[src/rtl/fifo_param_if.sv]
// Producer/consumer-side bundle for fifo_param; the FIFO takes the slave modport.
// The err_clr/overflow/underflow signals exist only when FIFO_PARAM_ERR_FLAGS_EN is defined.
interface fifo_param_if #(
    parameter int DATA_WIDTH = 8,
    parameter int FIFO_DEPTH = 8
);
    localparam int CNT_WIDTH = $clog2(FIFO_DEPTH + 1);

    logic                  flush;
    logic                  wr;
    logic [DATA_WIDTH-1:0] data_in;
    logic                  rd;
    logic [DATA_WIDTH-1:0] data_out;
    logic                  data_out_valid;
    logic                  empty;
    logic                  full;
    logic                  almost_empty;
    logic                  almost_full;
    logic [CNT_WIDTH-1:0]  level;
`ifdef FIFO_PARAM_ERR_FLAGS_EN
    logic                  err_clr;
    logic                  overflow;
    logic                  underflow;
`endif

    modport master (
        output flush, wr, data_in, rd,
`ifdef FIFO_PARAM_ERR_FLAGS_EN
        output err_clr,
        input  overflow, underflow,
`endif
        input  data_out, data_out_valid, empty, full, almost_empty, almost_full, level
    );

    modport slave (
        input  flush, wr, data_in, rd,
`ifdef FIFO_PARAM_ERR_FLAGS_EN
        input  err_clr,
        output overflow, underflow,
`endif
        output data_out, data_out_valid, empty, full, almost_empty, almost_full, level
    );
endinterface

[src/rtl/fifo_param.sv]
// Single-clock FIFO, any depth >= 2, registered read data, programmable almost flags, flush.
// Define FIFO_PARAM_ERR_FLAGS_EN to add sticky overflow/underflow flags with err_clr.
module fifo_param #(
    parameter int DATA_WIDTH = 8,
    parameter int FIFO_DEPTH = 8,
    parameter int AF_LEVEL   = FIFO_DEPTH - 1,
    parameter int AE_LEVEL   = 1
) (
    input logic         clk,
    input logic         clear_n,
    fifo_param_if.slave bus
);
    localparam int PTR_WIDTH = $clog2(FIFO_DEPTH);
    localparam int CNT_WIDTH = $clog2(FIFO_DEPTH + 1);

    localparam logic [PTR_WIDTH-1:0] PTR_LAST = PTR_WIDTH'(FIFO_DEPTH - 1);
    localparam logic [CNT_WIDTH-1:0] CNT_FULL = CNT_WIDTH'(FIFO_DEPTH);
    localparam logic [CNT_WIDTH-1:0] CNT_AF   = CNT_WIDTH'(AF_LEVEL);
    localparam logic [CNT_WIDTH-1:0] CNT_AE   = CNT_WIDTH'(AE_LEVEL);

    logic [DATA_WIDTH-1:0] mem_q [FIFO_DEPTH];

    logic [PTR_WIDTH-1:0]  wr_ptr_q, wr_ptr_d;
    logic [PTR_WIDTH-1:0]  rd_ptr_q, rd_ptr_d;
    logic [CNT_WIDTH-1:0]  level_q, level_d;
    logic [DATA_WIDTH-1:0] data_out_q, data_out_d;
    logic                  data_out_valid_q, data_out_valid_d;

    logic empty, full, wr_acc, rd_acc;

    // Depth need not be a power of two, so wrap on an explicit compare.
    function automatic logic [PTR_WIDTH-1:0] ptr_inc(input logic [PTR_WIDTH-1:0] p);
        return (p == PTR_LAST) ? '0 : p + 1'b1;
    endfunction

    assign empty  = (level_q == '0);
    assign full   = (level_q == CNT_FULL);
    assign wr_acc = bus.wr & ~full & ~bus.flush;
    assign rd_acc = bus.rd & ~empty & ~bus.flush;

    always_comb begin
        wr_ptr_d         = wr_ptr_q;
        rd_ptr_d         = rd_ptr_q;
        level_d          = level_q;
        data_out_d       = data_out_q;
        data_out_valid_d = 1'b0;
        if (bus.flush) begin
            wr_ptr_d = '0;
            rd_ptr_d = '0;
            level_d  = '0;
        end else begin
            if (wr_acc) begin
                wr_ptr_d = ptr_inc(wr_ptr_q);
            end
            if (rd_acc) begin
                rd_ptr_d         = ptr_inc(rd_ptr_q);
                data_out_d       = mem_q[rd_ptr_q];
                data_out_valid_d = 1'b1;
            end
            if (wr_acc && !rd_acc) begin
                level_d = level_q + 1'b1;
            end else if (rd_acc && !wr_acc) begin
                level_d = level_q - 1'b1;
            end
        end
    end

    always_ff @(posedge clk or negedge clear_n) begin
        if (!clear_n) begin
            wr_ptr_q         <= '0;
            rd_ptr_q         <= '0;
            level_q          <= '0;
            data_out_q       <= '0;
            data_out_valid_q <= 1'b0;
        end else begin
            wr_ptr_q         <= wr_ptr_d;
            rd_ptr_q         <= rd_ptr_d;
            level_q          <= level_d;
            data_out_q       <= data_out_d;
            data_out_valid_q <= data_out_valid_d;
        end
    end

    // Storage is deliberately left out of reset.
    always_ff @(posedge clk) begin
        if (wr_acc) begin
            mem_q[wr_ptr_q] <= bus.data_in;
        end
    end

    assign bus.data_out       = data_out_q;
    assign bus.data_out_valid = data_out_valid_q;
    assign bus.level          = level_q;
    assign bus.empty          = empty;
    assign bus.full           = full;
    assign bus.almost_empty   = (level_q <= CNT_AE);
    assign bus.almost_full    = (level_q >= CNT_AF);

`ifdef FIFO_PARAM_ERR_FLAGS_EN
    logic overflow_q, overflow_d;
    logic underflow_q, underflow_d;

    // A new error in the same cycle as err_clr wins.
    always_comb begin
        overflow_d  = (bus.wr & full  & ~bus.flush) | (overflow_q  & ~bus.err_clr & ~bus.flush);
        underflow_d = (bus.rd & empty & ~bus.flush) | (underflow_q & ~bus.err_clr & ~bus.flush);
    end

    always_ff @(posedge clk or negedge clear_n) begin
        if (!clear_n) begin
            overflow_q  <= 1'b0;
            underflow_q <= 1'b0;
        end else begin
            overflow_q  <= overflow_d;
            underflow_q <= underflow_d;
        end
    end

    assign bus.overflow  = overflow_q;
    assign bus.underflow = underflow_q;
`endif
endmodule

[src/flat_wrapper.sv]
// flat-port wrapper written by rule: the top's interface ports become plain ports
module fifo_param_flat 
#(
    parameter int DATA_WIDTH = 8,
    parameter int FIFO_DEPTH = 8,
    parameter int AF_LEVEL   = FIFO_DEPTH - 1,
    parameter int AE_LEVEL   = 1
)
  (clk, clear_n, bus_flush, bus_wr, bus_data_in, bus_rd, bus_data_out, bus_data_out_valid, bus_empty, bus_full, bus_almost_empty, bus_almost_full, bus_level);
  fifo_param_if #(.DATA_WIDTH(DATA_WIDTH), .FIFO_DEPTH(FIFO_DEPTH)) bus_i ();
  input logic clk;
  input logic clear_n;
  input wire logic [$bits(bus_i.flush)-1:0] bus_flush;
  input wire logic [$bits(bus_i.wr)-1:0] bus_wr;
  input wire logic [$bits(bus_i.data_in)-1:0] bus_data_in;
  input wire logic [$bits(bus_i.rd)-1:0] bus_rd;
  output wire logic [$bits(bus_i.data_out)-1:0] bus_data_out;
  output wire logic [$bits(bus_i.data_out_valid)-1:0] bus_data_out_valid;
  output wire logic [$bits(bus_i.empty)-1:0] bus_empty;
  output wire logic [$bits(bus_i.full)-1:0] bus_full;
  output wire logic [$bits(bus_i.almost_empty)-1:0] bus_almost_empty;
  output wire logic [$bits(bus_i.almost_full)-1:0] bus_almost_full;
  output wire logic [$bits(bus_i.level)-1:0] bus_level;
  assign bus_i.flush = bus_flush;
  assign bus_i.wr = bus_wr;
  assign bus_i.data_in = bus_data_in;
  assign bus_i.rd = bus_rd;
  assign bus_data_out = bus_i.data_out;
  assign bus_data_out_valid = bus_i.data_out_valid;
  assign bus_empty = bus_i.empty;
  assign bus_full = bus_i.full;
  assign bus_almost_empty = bus_i.almost_empty;
  assign bus_almost_full = bus_i.almost_full;
  assign bus_level = bus_i.level;
  fifo_param #(.DATA_WIDTH(DATA_WIDTH), .FIFO_DEPTH(FIFO_DEPTH), .AF_LEVEL(AF_LEVEL), .AE_LEVEL(AE_LEVEL)) u_core (.clk(clk), .clear_n(clear_n), .bus(bus_i));
endmodule
[config.mk]
export PLATFORM = ihp-sg13g2
export DESIGN_NAME = fifo_param_flat
export DESIGN_NICKNAME = d
export VERILOG_FILES = /design/src/rtl/fifo_param_if.sv /design/src/rtl/fifo_param.sv /design/src/flat_wrapper.sv
export SDC_FILE = /design/constraint.sdc
export NUM_CORES = 1
export LEC_CHECK = 0
export ABC_AREA = 0
export BUFFER_PORTS_ARGS = -buffer_cell sg13g2_buf_2
export CAP_MARGIN = 20
export CORE_ASPECT_RATIO = 1.75
export CORE_MARGIN = 20
export CORE_UTILIZATION = 50
export CTS_CLUSTER_DIAMETER = 50
export CTS_CLUSTER_SIZE = 8
export DETAILED_ROUTE_END_ITERATION = 6
export MAX_ROUTING_LAYER = Metal4
export PLACE_DENSITY = 0.71
export SETUP_SLACK_MARGIN = 0.2
export SLEW_MARGIN = 20
export SYNTH_ARGS = -nofsm -noshare
export SYNTH_HDL_FRONTEND = slang
export SYNTH_SLANG_ARGS = --single-unit
[constraint.sdc]
create_clock -name clk -period 1.6 [get_ports clk]
set_input_delay 0.32 -clock clk [delete_from_list [all_inputs] [get_ports clk]]
set_output_delay 0.32 -clock clk [all_outputs]
set_load 0.005 [all_outputs]
==> results by group, run 1 <==
Timing
  – Relative slew slack: 0.847
  – Worst Tran Pin Value: between 0.3 and 0.4 ns
  – Final setup viols: 0
  – Pins over their slew limit: 0
  – Max-fanout violation count: 1
  – Fmax: approximately 760 MHz
  – Period minus WS final: about 1.3 ns
  – Clk_skew: 0.00469 ns
  – Post-route clock period utilization: 0.822
  – Worst Setup Slack, final: about 0.28 ns
  – Setup TNS: 0 ns
  – Unrepaired setup endpoints after global routing: no
  – Min Hold Slack: around 0.2 ns
  – Final hold viol count: 0

Floorplanning
  – Number of cell rows: 41
  – Initial core utilization: 0.511
  – Well Taps: 0
  – CORE AREA: ~14000 um^2
  – Full die area: between 20000 and 30000 um^2
  – IO Count: 30
  – Chip Width: roughly 130 um
  – Height of the die: just under 200 um

Placement
  – Routability congestion estimate: 0.631
  – Placed cell count: slightly below 400
  – Placed cell area: roughly 7900 um^2
  – PortBufs: 29
  – Setup WS pre-CTS: between 0.2 and 0.25 ns
  – Post-DP HPWL: 8.48 mm

Detailed routing
  – Iteration-0 DRC count of the detailed router: around 150
  – TritonRoute pass-1 iters: 4
  – WL/cell: 28.2 um
  – DRC viols: 0
  – Routed wire length: between 10 and 15 mm
  – Routed Antenna Nets: 0
  – Vias post-DR: 2411
  – Vias per inst: 5.78

Global route
  – Vias in the first global route: around 2600
  – Pin count of the biggest net entering global routing: 17
  – Grt ovf: 0
  – First-pass GRT wire length: ~18 mm
  – Total Routing Usage GR: 0.0927
  – Initial antenna violation count: 0

Yosys
  – Area contributors post-synth: dfrbpq_1 (57%), mux2_1 (27%), mux4_1 (4.3%), buf_1 (1.3%), nor2_1 (1.2%)
  – Cell count after synthesis: roughly 290
  – Netlist cell types: 30
  – Post-synth top area cell: dfrbpq_1
  – Top cell type's share of synthesized area: 0.569
  – Synth warn: 1
  – Sequential-to-total area share from yosys stat: 0.569
  – Number of synthesized register bits: 83
  – Mapped Avg Cell Area: between 20 and 30 um^2
  – Post-Syn Area: roughly 7000 um^2

Critical path
  – Crit Path Class: reg -> out
  – Buf/Inv on CP: 3
  – CP endpoint kind: output pin
  – Crit path max-delay family: simple AND/OR/NAND/NOR gates
  – CP arrival: 1.00 ns
  – Critical path launch point type: flop
  – Slowest cell delay on critical path: around 0.26 ns
  – Worst-path maximum fanout: 6
  – CP cell instances: or4_2, buf_1, inv_1, buf_2
  – Worst endpoint required time: about 1.3 ns
  – Slowest-stage cell, CP: or4_2

Final layout
  – Post-route non-filler standard cell count: around 420
  – Commonest non-fill, non-tap cell in the layout: mux2_1
  – Fill count: approximately 680
  – Most frequent cells in the layout: mux2_1 (106), dfrbpq_1 (80), tiehi (64)
  – N_diodes: 0
  – Final instance area: between 8000 and 9000 um^2
  – Multi-input gate area: 2860 um^2
  – Register area: about 4100 um^2
  – Fin util: 0.625
  – # nets final: between 400 and 500
  – P&R area growth vs syn: 22.3%
  – Share of cells above drive strength 1: 0.161

Clocking
  – Root Driver: buf_8
  – CTS buffer count: 17
  – CTS sink count: 83
  – Clk slew on worst S/H paths: roughly 0.030 ns
  – CTS tree: built
  – Post-CTS Hold Buffers: 0
  – Skew-Pair Late Insertion Delay: roughly 0.30 ns
  – CTS H-tree depth: 4
  – CTS max path bufs: 2

Power
  – P_leak: ~390 nW
  – Power per Cell Area: approximately 700 nW/um^2
  – Final Total Pwr: ~6.3 mW
  – Peak VDD IR: 5710 uV

Job
  – Max-cap viol count: 0

Min path
  – Hold WC Path Type: in -> reg

Run status
  – Status: complete, but fails checks
  – Failing checks: max-fanout violations
[cells by family (layout without fill, tap and decap cells)]
family          count (synthesis)  after routing  share of synthesized area
other cells                     1             64                    0.00101
xor+xnor                        4              4                    0.00812
flops                          83             83                      0.569
simple gates                   42             42                     0.0573
compound gates                 14             14                     0.0205
buf+inv                        26             95                     0.0299
mux                           115            115                      0.314
[synthesized netlist by cell type, drive strengths merged]
cell	number
or4	1
dfrbpq	83
nor2b	5
mux2	107
buf	17
inv	9
a21oi	5
mux4	8
nor2	12
and3	1
tiehi	1
nand3	5
nand2b	1
or2	1
nand4	5
a22oi	2
o21ai	5
or3	1
xnor2	1
a221oi	2
nor3	3
nor4	2
xor2	3
nand2	5
[worst paths after layout]
path,start,end,slack (ns),cells after the start
max reg2reg,u_core.bus.level[2],u_core.mem_q[5][2],0.29,6
max in group asynchronous,clear_n,u_core.bus.data_out[4],1.06,2
max,u_core.bus.level[0],bus_empty,0.28,4
min,bus_flush,u_core.rd_ptr_q[1],0.21,2
min reg2reg,u_core.bus.data_out[4],u_core.bus.data_out[4],0.31,1
min in group asynchronous,clear_n,u_core.bus.data_out[1],0.28,1
[repair_timing]
item,CTS,global route
setup endpoints to repair,0,43
resized for setup,0,9
setup buffers,0,0
[final cells by class]
type                            count  area share
Clock inverter                     13     0.00809
Sequential cell                    83       0.466
Multi-Input combinational cell    175       0.327
Tie cell                           64      0.0531
Inverter                            9     0.00560
Timing Repair Buffer               56      0.0546
Clock buffer                       17      0.0857
[worst register-to-register path: cells and delay by family (launching register included)]
kind                   cells  stage delay, ns
DFF                        1            0.21
muxes                      1            0.20
buffers and inverters      2            0.36
AOI/OAI and AO/OA          1            0.15
and+or+nand+nor            2            0.26
[state kept, by name, indices dropped and copies added, names as in the netlist]
name                       count
u_core.bus.data_out            8
u_core.bus.data_out_valid      1
u_core.bus.level               4
u_core.mem_q                  64
u_core.rd_ptr_q                3
u_core.wr_ptr_q                3
[per-layer routing]
metal / wire [um] / global-route usage / part of all wire
Metal2: 6800 / 0.181 / 0.58
Metal3: 4820 / 0.0944 / 0.41
Metal4: 147 / 0.00148 / 0.012
Metal5: 0 / - / 0
[where the power goes]
part,internal (mW),switching [mW]
clock,1.52,0.674
combinational,0.430,0.248
sequential,3.29,0.135
Power figures use the tool's default switching activity.
==> run 2, diff against run 1 <==
--- a/config.mk
+++ b/config.mk
@@ -5,7 +5,7 @@
 export SDC_FILE = /design/constraint.sdc
 export NUM_CORES = 1
 export LEC_CHECK = 0
-export ABC_AREA = 0
+export ABC_AREA = 1
 export BUFFER_PORTS_ARGS = -buffer_cell sg13g2_buf_2
 export CAP_MARGIN = 20
 export CORE_ASPECT_RATIO = 1.75
==> constraint.sdc (replaced) <==
create_clock -name clk -period 1.3 [get_ports clk]
set_input_delay 0.26 -clock clk [delete_from_list [all_inputs] [get_ports clk]]
set_output_delay 0.26 -clock clk [all_outputs]
set_load 0.005 [all_outputs]
==> run 2 against run 1 <==
The run still ends with max-fanout violations unresolved; core utilization grew 8.5 points; flip-flop and latch count is the same; final area grew 9.7%; wire length grew 27%; area after synthesis shrank 1.4%; clock skew grew 0.0041 ns; synthesized cell count grew 51%; critical path depth grew 6; critical path type is now reg -> reg; critical endpoint is now u_core.wr_ptr_q[2].
==> results by group, run 2 <==
Final layout
  – Fill count: 618 (-8.7%)
  – Most frequent cells in the layout: dfrbpq_1 (78), o21ai_1 (74), nand2_1 (67)
  – Commonest non-fill, non-tap cell in the layout: dfrbpq_1
  – Most flop-heavy register: u_core.mem_q
  – Max reg flops: 64 (unchanged)
  – P&R area growth vs syn: 36.1%
  – # nets final: 619 (+48%)
  – Share of cells above drive strength 1: 0.227 (+0.0662)
  – Fin util: 0.711 (+0.0854)
  – N_diodes: 0 (unchanged)
  – Post-route non-filler standard cell count: 617 (+48%)

Detailed routing
  – Vias per inst: 5.73 (-0.88%)
  – Metal3 WL: 5.51 mm (+14%)
  – Routed Antenna Nets: 0 (unchanged)
  – Iteration-0 DRC count of the detailed router: 251 (+65%)
  – WL/cell: 24.2 um (-14%)
  – Metal4 routed WL: 1.15 mm (+680%)
  – Routed wire length: 14.9 mm (+27%)
  – DRC viols: 0 (unchanged)
  – DRT Metal2 WL: 8.27 mm (+22%)
  – Vias post-DR: 3536 (+47%)
  – TritonRoute pass-1 iters: 4 (unchanged)

Timing
  – Final setup viols: 0 (unchanged)
  – Period minus WS final: between 1 and 1.5 ns
  – Clk_skew: 0.00879 ns (+0.00410 ns)
  – Worst Tran Pin Value: 0.227 ns (-0.158 ns)
  – Max-fanout violation count: 1 (unchanged)
  – Final hold viol count: 0 (unchanged)
  – Pins over their slew limit: 0 (unchanged)
  – Unrepaired setup endpoints after global routing: yes
  – Setup TNS: 0 ns (unchanged)
  – Relative slew slack: 0.910 (+0.0630)
  – Post-route clock period utilization: 0.940
  – Fmax: 818 MHz

Clocking
  – CTS buffer count: 17 (unchanged)
  – CTS H-tree depth: 4 (unchanged)
  – Skew-Pair Late Insertion Delay: 0.30 ns (about the same)
  – CTS max path bufs: 2 (unchanged)
  – Clk slew on worst S/H paths: 0.03 ns (about the same)
  – CTS sink count: 83 (unchanged)
  – Root Driver: buf_8
  – CTS tree: built

Global route
  – Total Routing Usage GR: 0.110 (+0.0176)
  – Initial antenna violation count: 0 (unchanged)
  – First-pass GRT wire length: 22.3 mm (+23%)
  – Pin count of the biggest net entering global routing: 17 (unchanged)
  – Vias in the first global route: 3439 (+35%)
  – Grt ovf: 0 (unchanged)

Yosys
  – Top FF cell, synth: dfrbpq_1
  – Cell count after synthesis: 431 (+51%)
  – Mapped Avg Cell Area: 16.4 um^2 (-35%)
  – Most numerous cell in the Yosys netlist: nand2_1
  – Netlist cell types: 25 (-17%)
  – Post-synth top area cell: dfrbpq_1
  – Synth cell count leaders: nand2_1 (84), dfrbpq_1 (83), o21ai_1 (74)
  – Synth warn: 1 (unchanged)
  – Number of synthesized register bits: 83 (unchanged)
  – Sequential-to-total area share from yosys stat: 0.577 (+0.00821)
  – Top cell type's share of synthesized area: 0.577 (+0.00821)
  – Area contributors post-synth: dfrbpq_1 (58%), o21ai_1 (9.5%), nand2_1 (8.6%), nand3_1 (4.9%), nand2b_1 (3.5%)
  – Post-Syn Area: 7050 um^2 (-1.4%)

Critical path
  – Crit Path Class: reg -> reg
  – R2R Path End: u_core.wr_ptr_q[2]
  – Worst-path maximum fanout: 5 (-1)
  – Reg2Reg Launch Point: u_core.bus.level[1]
  – Worst endpoint required time: 1.48 ns (+0.20 ns)
  – CP endpoint kind: flop
  – Critical path launch point type: flop
  – Worst reg2reg path depth: 10 (+4)
  – CP arrival: 1.40 ns (+0.40 ns)
  – R2R Setup Slk: 0.08 ns (-0.21 ns)

Power
  – Final Total Pwr: 9.87 mW (+57%)
  – P_leak: 318 nW (-18%)
  – Power per Cell Area: 1030 nW/um^2 (+43%)
  – Peak VDD IR: 8700 uV (+52%)

Placement
  – Placed cell count: 549 (+42%)
  – PortBufs: 29 (unchanged)
  – Routability congestion estimate: 0.659 (+4.5%)
  – Post-DP HPWL: 10.2 mm (+20%)

Floorplanning
  – Initial core utilization: 0.522 (+0.0109)
  – Number of cell rows: 40 (-2.4%)
  – IO Count: 30 (unchanged)
  – Full die area: 25600 um^2 (-1.1%)
  – Well Taps: 0 (unchanged)
  – Chip Width: 130 um (-0.49%)
  – Height of the die: 197 um (-0.57%)
  – CORE AREA: 13500 um^2 (-3.5%)

Min path
  – Hold WC Path Type: in -> reg
  – WHS Path Cells: 2 (unchanged)
  – Worst Hold Endpoint: u_core.rd_ptr_q[2]
  – HP Start: bus_flush

Job
  – Max-cap viol count: 0 (unchanged)

Run status
  – Failing checks: max-fanout violations
  – Status: complete, but fails checks
-- run 2: cell types whose count changed in the layout (fill, tap and decap cells not counted), sizes merged, moves of 5 or more --
cell    delta
mux4       -8
nand2     +85
buf       +53
nand4      -5
nor2      +14
nand2b    +27
mux2     -106
inv       +23
nand3     +33
o21ai     +69
a21oi     +18
-- run 2: stage by stage --
step	hold WS (ns)	area (um^2)	setup slack (ns)
5_1_grt	0.153	9590	0.0222
4_1_cts	0.152	9040	0.161
3_5_place_dp	0.279	8000	-0.0597
3_3_place_gp	0.275	8000	-0.00238
6_report	0.166	9590	0.0777
2_1_floorplan	0.266	7520	0.208
-- run 2: cells by family after synthesis --
family          count (synthesis)  synth area share
simple gates                  192             0.225
compound gates                106             0.141
flops                          83             0.577
mux                             1           0.00257
buf+inv                        48            0.0535
other cells                     1           0.00103
-- run 2: report_power, final --
part / switching [mW] / internal (mW) / total (mW)
Combinational: 1.16 / 1.05 / 2.21
Clock: 0.818 / 1.87 / 2.69
Sequential: 0.335 / 4.63 / 4.97
-- run 2: how the worst max path moves through the flow --
| stage | from | to | slack, ns |
|---|---|---|---|
| after floorplan | u_core.bus.level[0] | u_core.mem_q[7][0] | 0.21 |
| after global placement | bus_flush | u_core.mem_q[5][0] | -0.002 |
| after detailed placement | bus_flush | u_core.mem_q[5][6] | -0.06 |
| after CTS | u_core.bus.level[0] | u_core.bus.level[3] | 0.16 |
| after global routing | u_core.bus.level[1] | u_core.mem_q[4][0] | 0.02 |
| final | u_core.bus.level[1] | u_core.wr_ptr_q[2] | 0.08 |
-- run 2: cell type report --
class / count / area, um^2 / share of cell area
clock buffer: 17 / 749 / 0.0781
clock inverter: 13 / 70.8 / 0.00738
inverter: 32 / 200 / 0.0208
multi-input combinational: 299 / 2710 / 0.282
sequential: 83 / 4080 / 0.425
tie: 64 / 464 / 0.0484
timing repair buffer: 109 / 1330 / 0.138
-- run 2: critical path, stage by stage (launching register included) --
cell and delay [ns]:
dfrbpq_2 0.20, nor2_2 0.13, nand3_1 0.10, nand3_1 0.07, buf_4 0.12, buf_1 0.08, nor3_2 0.04, buf_2 0.10
buf_2 0.11, a21oi_1 0.10, o21ai_1 0.07
-- run 2: timing repair --
item	in CTS	in global routing
pin swaps	10	10
hold endpoints to repair	0	0
setup buffers	20	18
endpoints found under the setup margin	80	81
hold buffers	0	0
gates resized for setup	19	69
cloned	0	0
-- run 2: routing by layer --
layer / part of all wire / GRT usage / vias up
Metal5: 0 / - / -
Metal4: 0.077 / 0.00759 / 0
Metal3: 0.37 / 0.108 / 150
Metal2: 0.55 / 0.216 / 1573
Metal1: - / - / 1813
==> run 3, diff against run 2 <==
--- a/config.mk
+++ b/config.mk
@@ -16,7 +16,7 @@
 export DETAILED_ROUTE_END_ITERATION = 6
 export MAX_ROUTING_LAYER = Metal4
 export PLACE_DENSITY = 0.71
-export SETUP_SLACK_MARGIN = 0.2
+export SETUP_SLACK_MARGIN = 0.02
 export SLEW_MARGIN = 20
 export SYNTH_ARGS = -nofsm -noshare
 export SYNTH_HDL_FRONTEND = slang
==> run 3 against run 2 <==
The run still ends with max-fanout violations unresolved; die area stayed put; power shrank 4.5%; maximum frequency rose by 3.3%; cell count decreased by 6.0%; wire length fell by 10%; combinational power fell by 19%; via count decreased by 6.7%; sequential share of layout area increased by 3.7 points; clock skew increased by 0.0013 ns; sequential power about the same; critical endpoint is now u_core.mem_q[6][3]; largest cell class unchanged; largest power group unchanged.
==> results by group, run 3 (same netlist as run 2, synthesis figures left out) <==
Timing
  – Fmax: 845 MHz (+3.3%)
  – Pins over their slew limit: 0 (unchanged)
  – Worst Tran Pin Value: 0.259 ns (+0.0320 ns)
  – Period minus WS final: 1.18 ns (-0.0391 ns)
  – Post-route clock period utilization: 0.910 (-0.0301)
  – Unrepaired setup endpoints after global routing: yes
  – Final hold viol count: 0 (unchanged)
  – Final setup viols: 0 (unchanged)
  – Relative slew slack: 0.897 (-0.0128)
  – Max-fanout violation count: 1 (unchanged)
  – Clk_skew: 0.0101 ns (+0.00128 ns)

Detailed routing
  – Vias post-DR: 3298 (-6.7%)
  – Metal3 WL: 4.95 mm (-10%)
  – Vias per inst: 5.69 (-0.78%)
  – Metal4 routed WL: 872 um (-24%)
  – Iteration-0 DRC count of the detailed router: 212 (-16%)
  – Routed Antenna Nets: 0 (unchanged)
  – WL/cell: 23.1 um (-4.5%)
  – DRT Metal2 WL: 7.58 mm (-8.3%)
  – Routed wire length: 13.4 mm (-10%)
  – TritonRoute pass-1 iters: 4 (unchanged)
  – DRC viols: 0 (unchanged)

Critical path
  – Crit path max-delay family: simple AND/OR/NAND/NOR gates
  – Slowest-stage cell, CP: dfrbpq_1
  – CP endpoint kind: flop
  – Buf/Inv on CP: 3 (-1)
  – Slowest cell delay on critical path: 0.26 ns (+0.06 ns)
  – Worst-path maximum fanout: 8 (+3)
  – CP arrival: 1.34 ns (-0.06 ns)
  – Crit Path Class: reg -> reg
  – CP dominant cell by count: nand3_1
  – CP cell instances: inv_8, nand3_1, nand3_1, buf_4, nor2_2, nand2_2, buf_2, o21ai_1
  – Critical path launch point type: flop
  – Worst endpoint required time: 1.46 ns (-0.02 ns)

Placement
  – Placed cell count: 545 (-0.73%)
  – Routability congestion estimate: 0.638 (-3.2%)
  – PortBufs: 29 (unchanged)
  – Post-DP HPWL: 10.5 mm (+3.2%)

Power
  – Final Total Pwr: 9.43 mW (-4.5%)
  – Switching Share: 0.229 (-0.00513)
  – Power per Cell Area: 1070 nW/um^2 (+4.1%)
  – Sequential power share: 0.524 (+0.020)
  – Clock share of power: 0.285 (+0.013)
  – Comb pwr share: 0.191 (-0.033)
  – Internal power: 7.27 mW (-3.8%)
  – P_leak: 343 nW (+7.6%)
  – Net Sw Power: 2.16 mW (-6.5%)
  – Peak VDD IR: 8130 uV (-6.5%)

Floorplanning
  – Full die area: 25600 um^2 (unchanged)
  – CORE AREA: 13500 um^2 (unchanged)
  – Well Taps: 0 (unchanged)
  – Chip Width: 130 um (unchanged)
  – Initial core utilization: 0.522 (unchanged)
  – Number of cell rows: 40 (unchanged)
  – IO Count: 30 (unchanged)
  – Height of the die: 197 um (unchanged)

Global route
  – Total Routing Usage GR: 0.105 (-0.00507)
  – Initial antenna violation count: 0 (unchanged)
  – First-pass GRT wire length: 21.1 mm (-5.3%)
  – Pin count of the biggest net entering global routing: 17 (unchanged)
  – Grt ovf: 0 (unchanged)
  – Vias in the first global route: 3277 (-4.7%)

Min path
  – Hold WC Path Type: in -> reg

Job
  – Max-cap viol count: 0 (unchanged)

Clocking
  – CTS sink count: 83 (unchanged)
  – Skew-Pair Late Insertion Delay: 0.30 ns (about the same)
  – CTS buffer count: 17 (unchanged)
  – Root Driver: buf_8
  – CTS tree: built
  – Clk slew on worst S/H paths: 0.03 ns (about the same)
  – CTS max path bufs: 2 (unchanged)
  – CTS H-tree depth: 4 (unchanged)
  – Post-CTS Hold Buffers: 0 (unchanged)

Final layout
  – Share of cells above drive strength 1: 0.134 (-0.0924)
  – Most frequent cells in the layout: nand2_1 (83), dfrbpq_1 (83), o21ai_1 (74)
  – Post-route non-filler standard cell count: 580 (-6.0%)
  – Max reg flops: 64 (unchanged)
  – # nets final: 582 (-6.0%)
  – N_diodes: 0 (unchanged)
  – Most flop-heavy register: u_core.mem_q
  – P&R area growth vs syn: 25.0%

Run status
  – Status: complete, but fails checks
  – Failing checks: max-fanout violations
==> run 3: layout make-up <==
cell class	instances	area, um^2
inverters	32	192
fillers	702	4690
tie cells	64	464
clock inverters	13	70.8
multi-input cells	299	2610
flip-flops and latches	83	4070
repair buffers	72	659
clock buffers	17	749
==> run 3: metal layers <==
| metal | vias up | GRT usage | part of all wire |
|---|---|---|---|
| Metal1 | 1727 | - | - |
| Metal2 | 1476 | 0.213 | 0.57 |
| Metal3 | 95 | 0.100 | 0.37 |
| Metal4 | 0 | 0.00389 | 0.065 |
| Metal5 | - | - | 0 |
==> run 3: worst reg2reg max path, stage by stage (launching register included) <==
cell and delay, ns:
dfrbpq_1 0.26, inv_8 0.05, nand3_1 0.05, nand3_1 0.09, buf_4 0.10, nor2_2 0.14, nand2_2 0.14, buf_2 0.14
o21ai_1 0.09
==> run 3: per-stage QoR <==
step	setup TNS [ns]	util	setup slack, ns	hold WS, ns	area (um^2)
final	0	0.653	0.117	0.167	8810
after global routing	0	0.653	0.0192	0.151	8810
after CTS	0	0.650	0.0736	0.157	8770
after detailed placement	-0.00676	0.588	-0.00676	0.280	7930
after global placement	0	0.588	0.0142	0.276	7930
after floorplan	0	-	0.180	0.266	7510
==> run 3: worst paths after layout <==
path	from	endpoint	slack, ns	cells past startpoint
worst min-delay path	bus_flush	u_core.bus.level[2]	0.17	4
worst max register to register	u_core.bus.level[2]	u_core.mem_q[6][3]	0.12	8
min in group asynchronous	clear_n	u_core.bus.data_out[2]	0.19	1
max in group asynchronous	clear_n	u_core.wr_ptr_q[2]	0.82	2
worst max-delay path	u_core.bus.level[2]	u_core.mem_q[6][3]	0.12	8
worst min register to register	u_core.mem_q[4][5]	u_core.mem_q[4][5]	0.29	2
==> run 3: what timing repair did <==
item	CTS	global route
resized for setup	0	4
hold endpoints to repair	0	0
setup endpoints to repair	1	15
setup buffers	2	3
pin swaps	2	1
==> run 3: power groups by stage <==
stage	clock, mW	sequential (mW)	combinational (mW)
2_1_floorplan	0	4.87	1.17
3_3_place_gp	0	4.95	1.73
3_5_place_dp	0	4.97	1.79
4_1_cts	2.73	4.94	1.81
5_1_grt	2.82	5.00	2.03
6_report	2.69	4.94	1.80
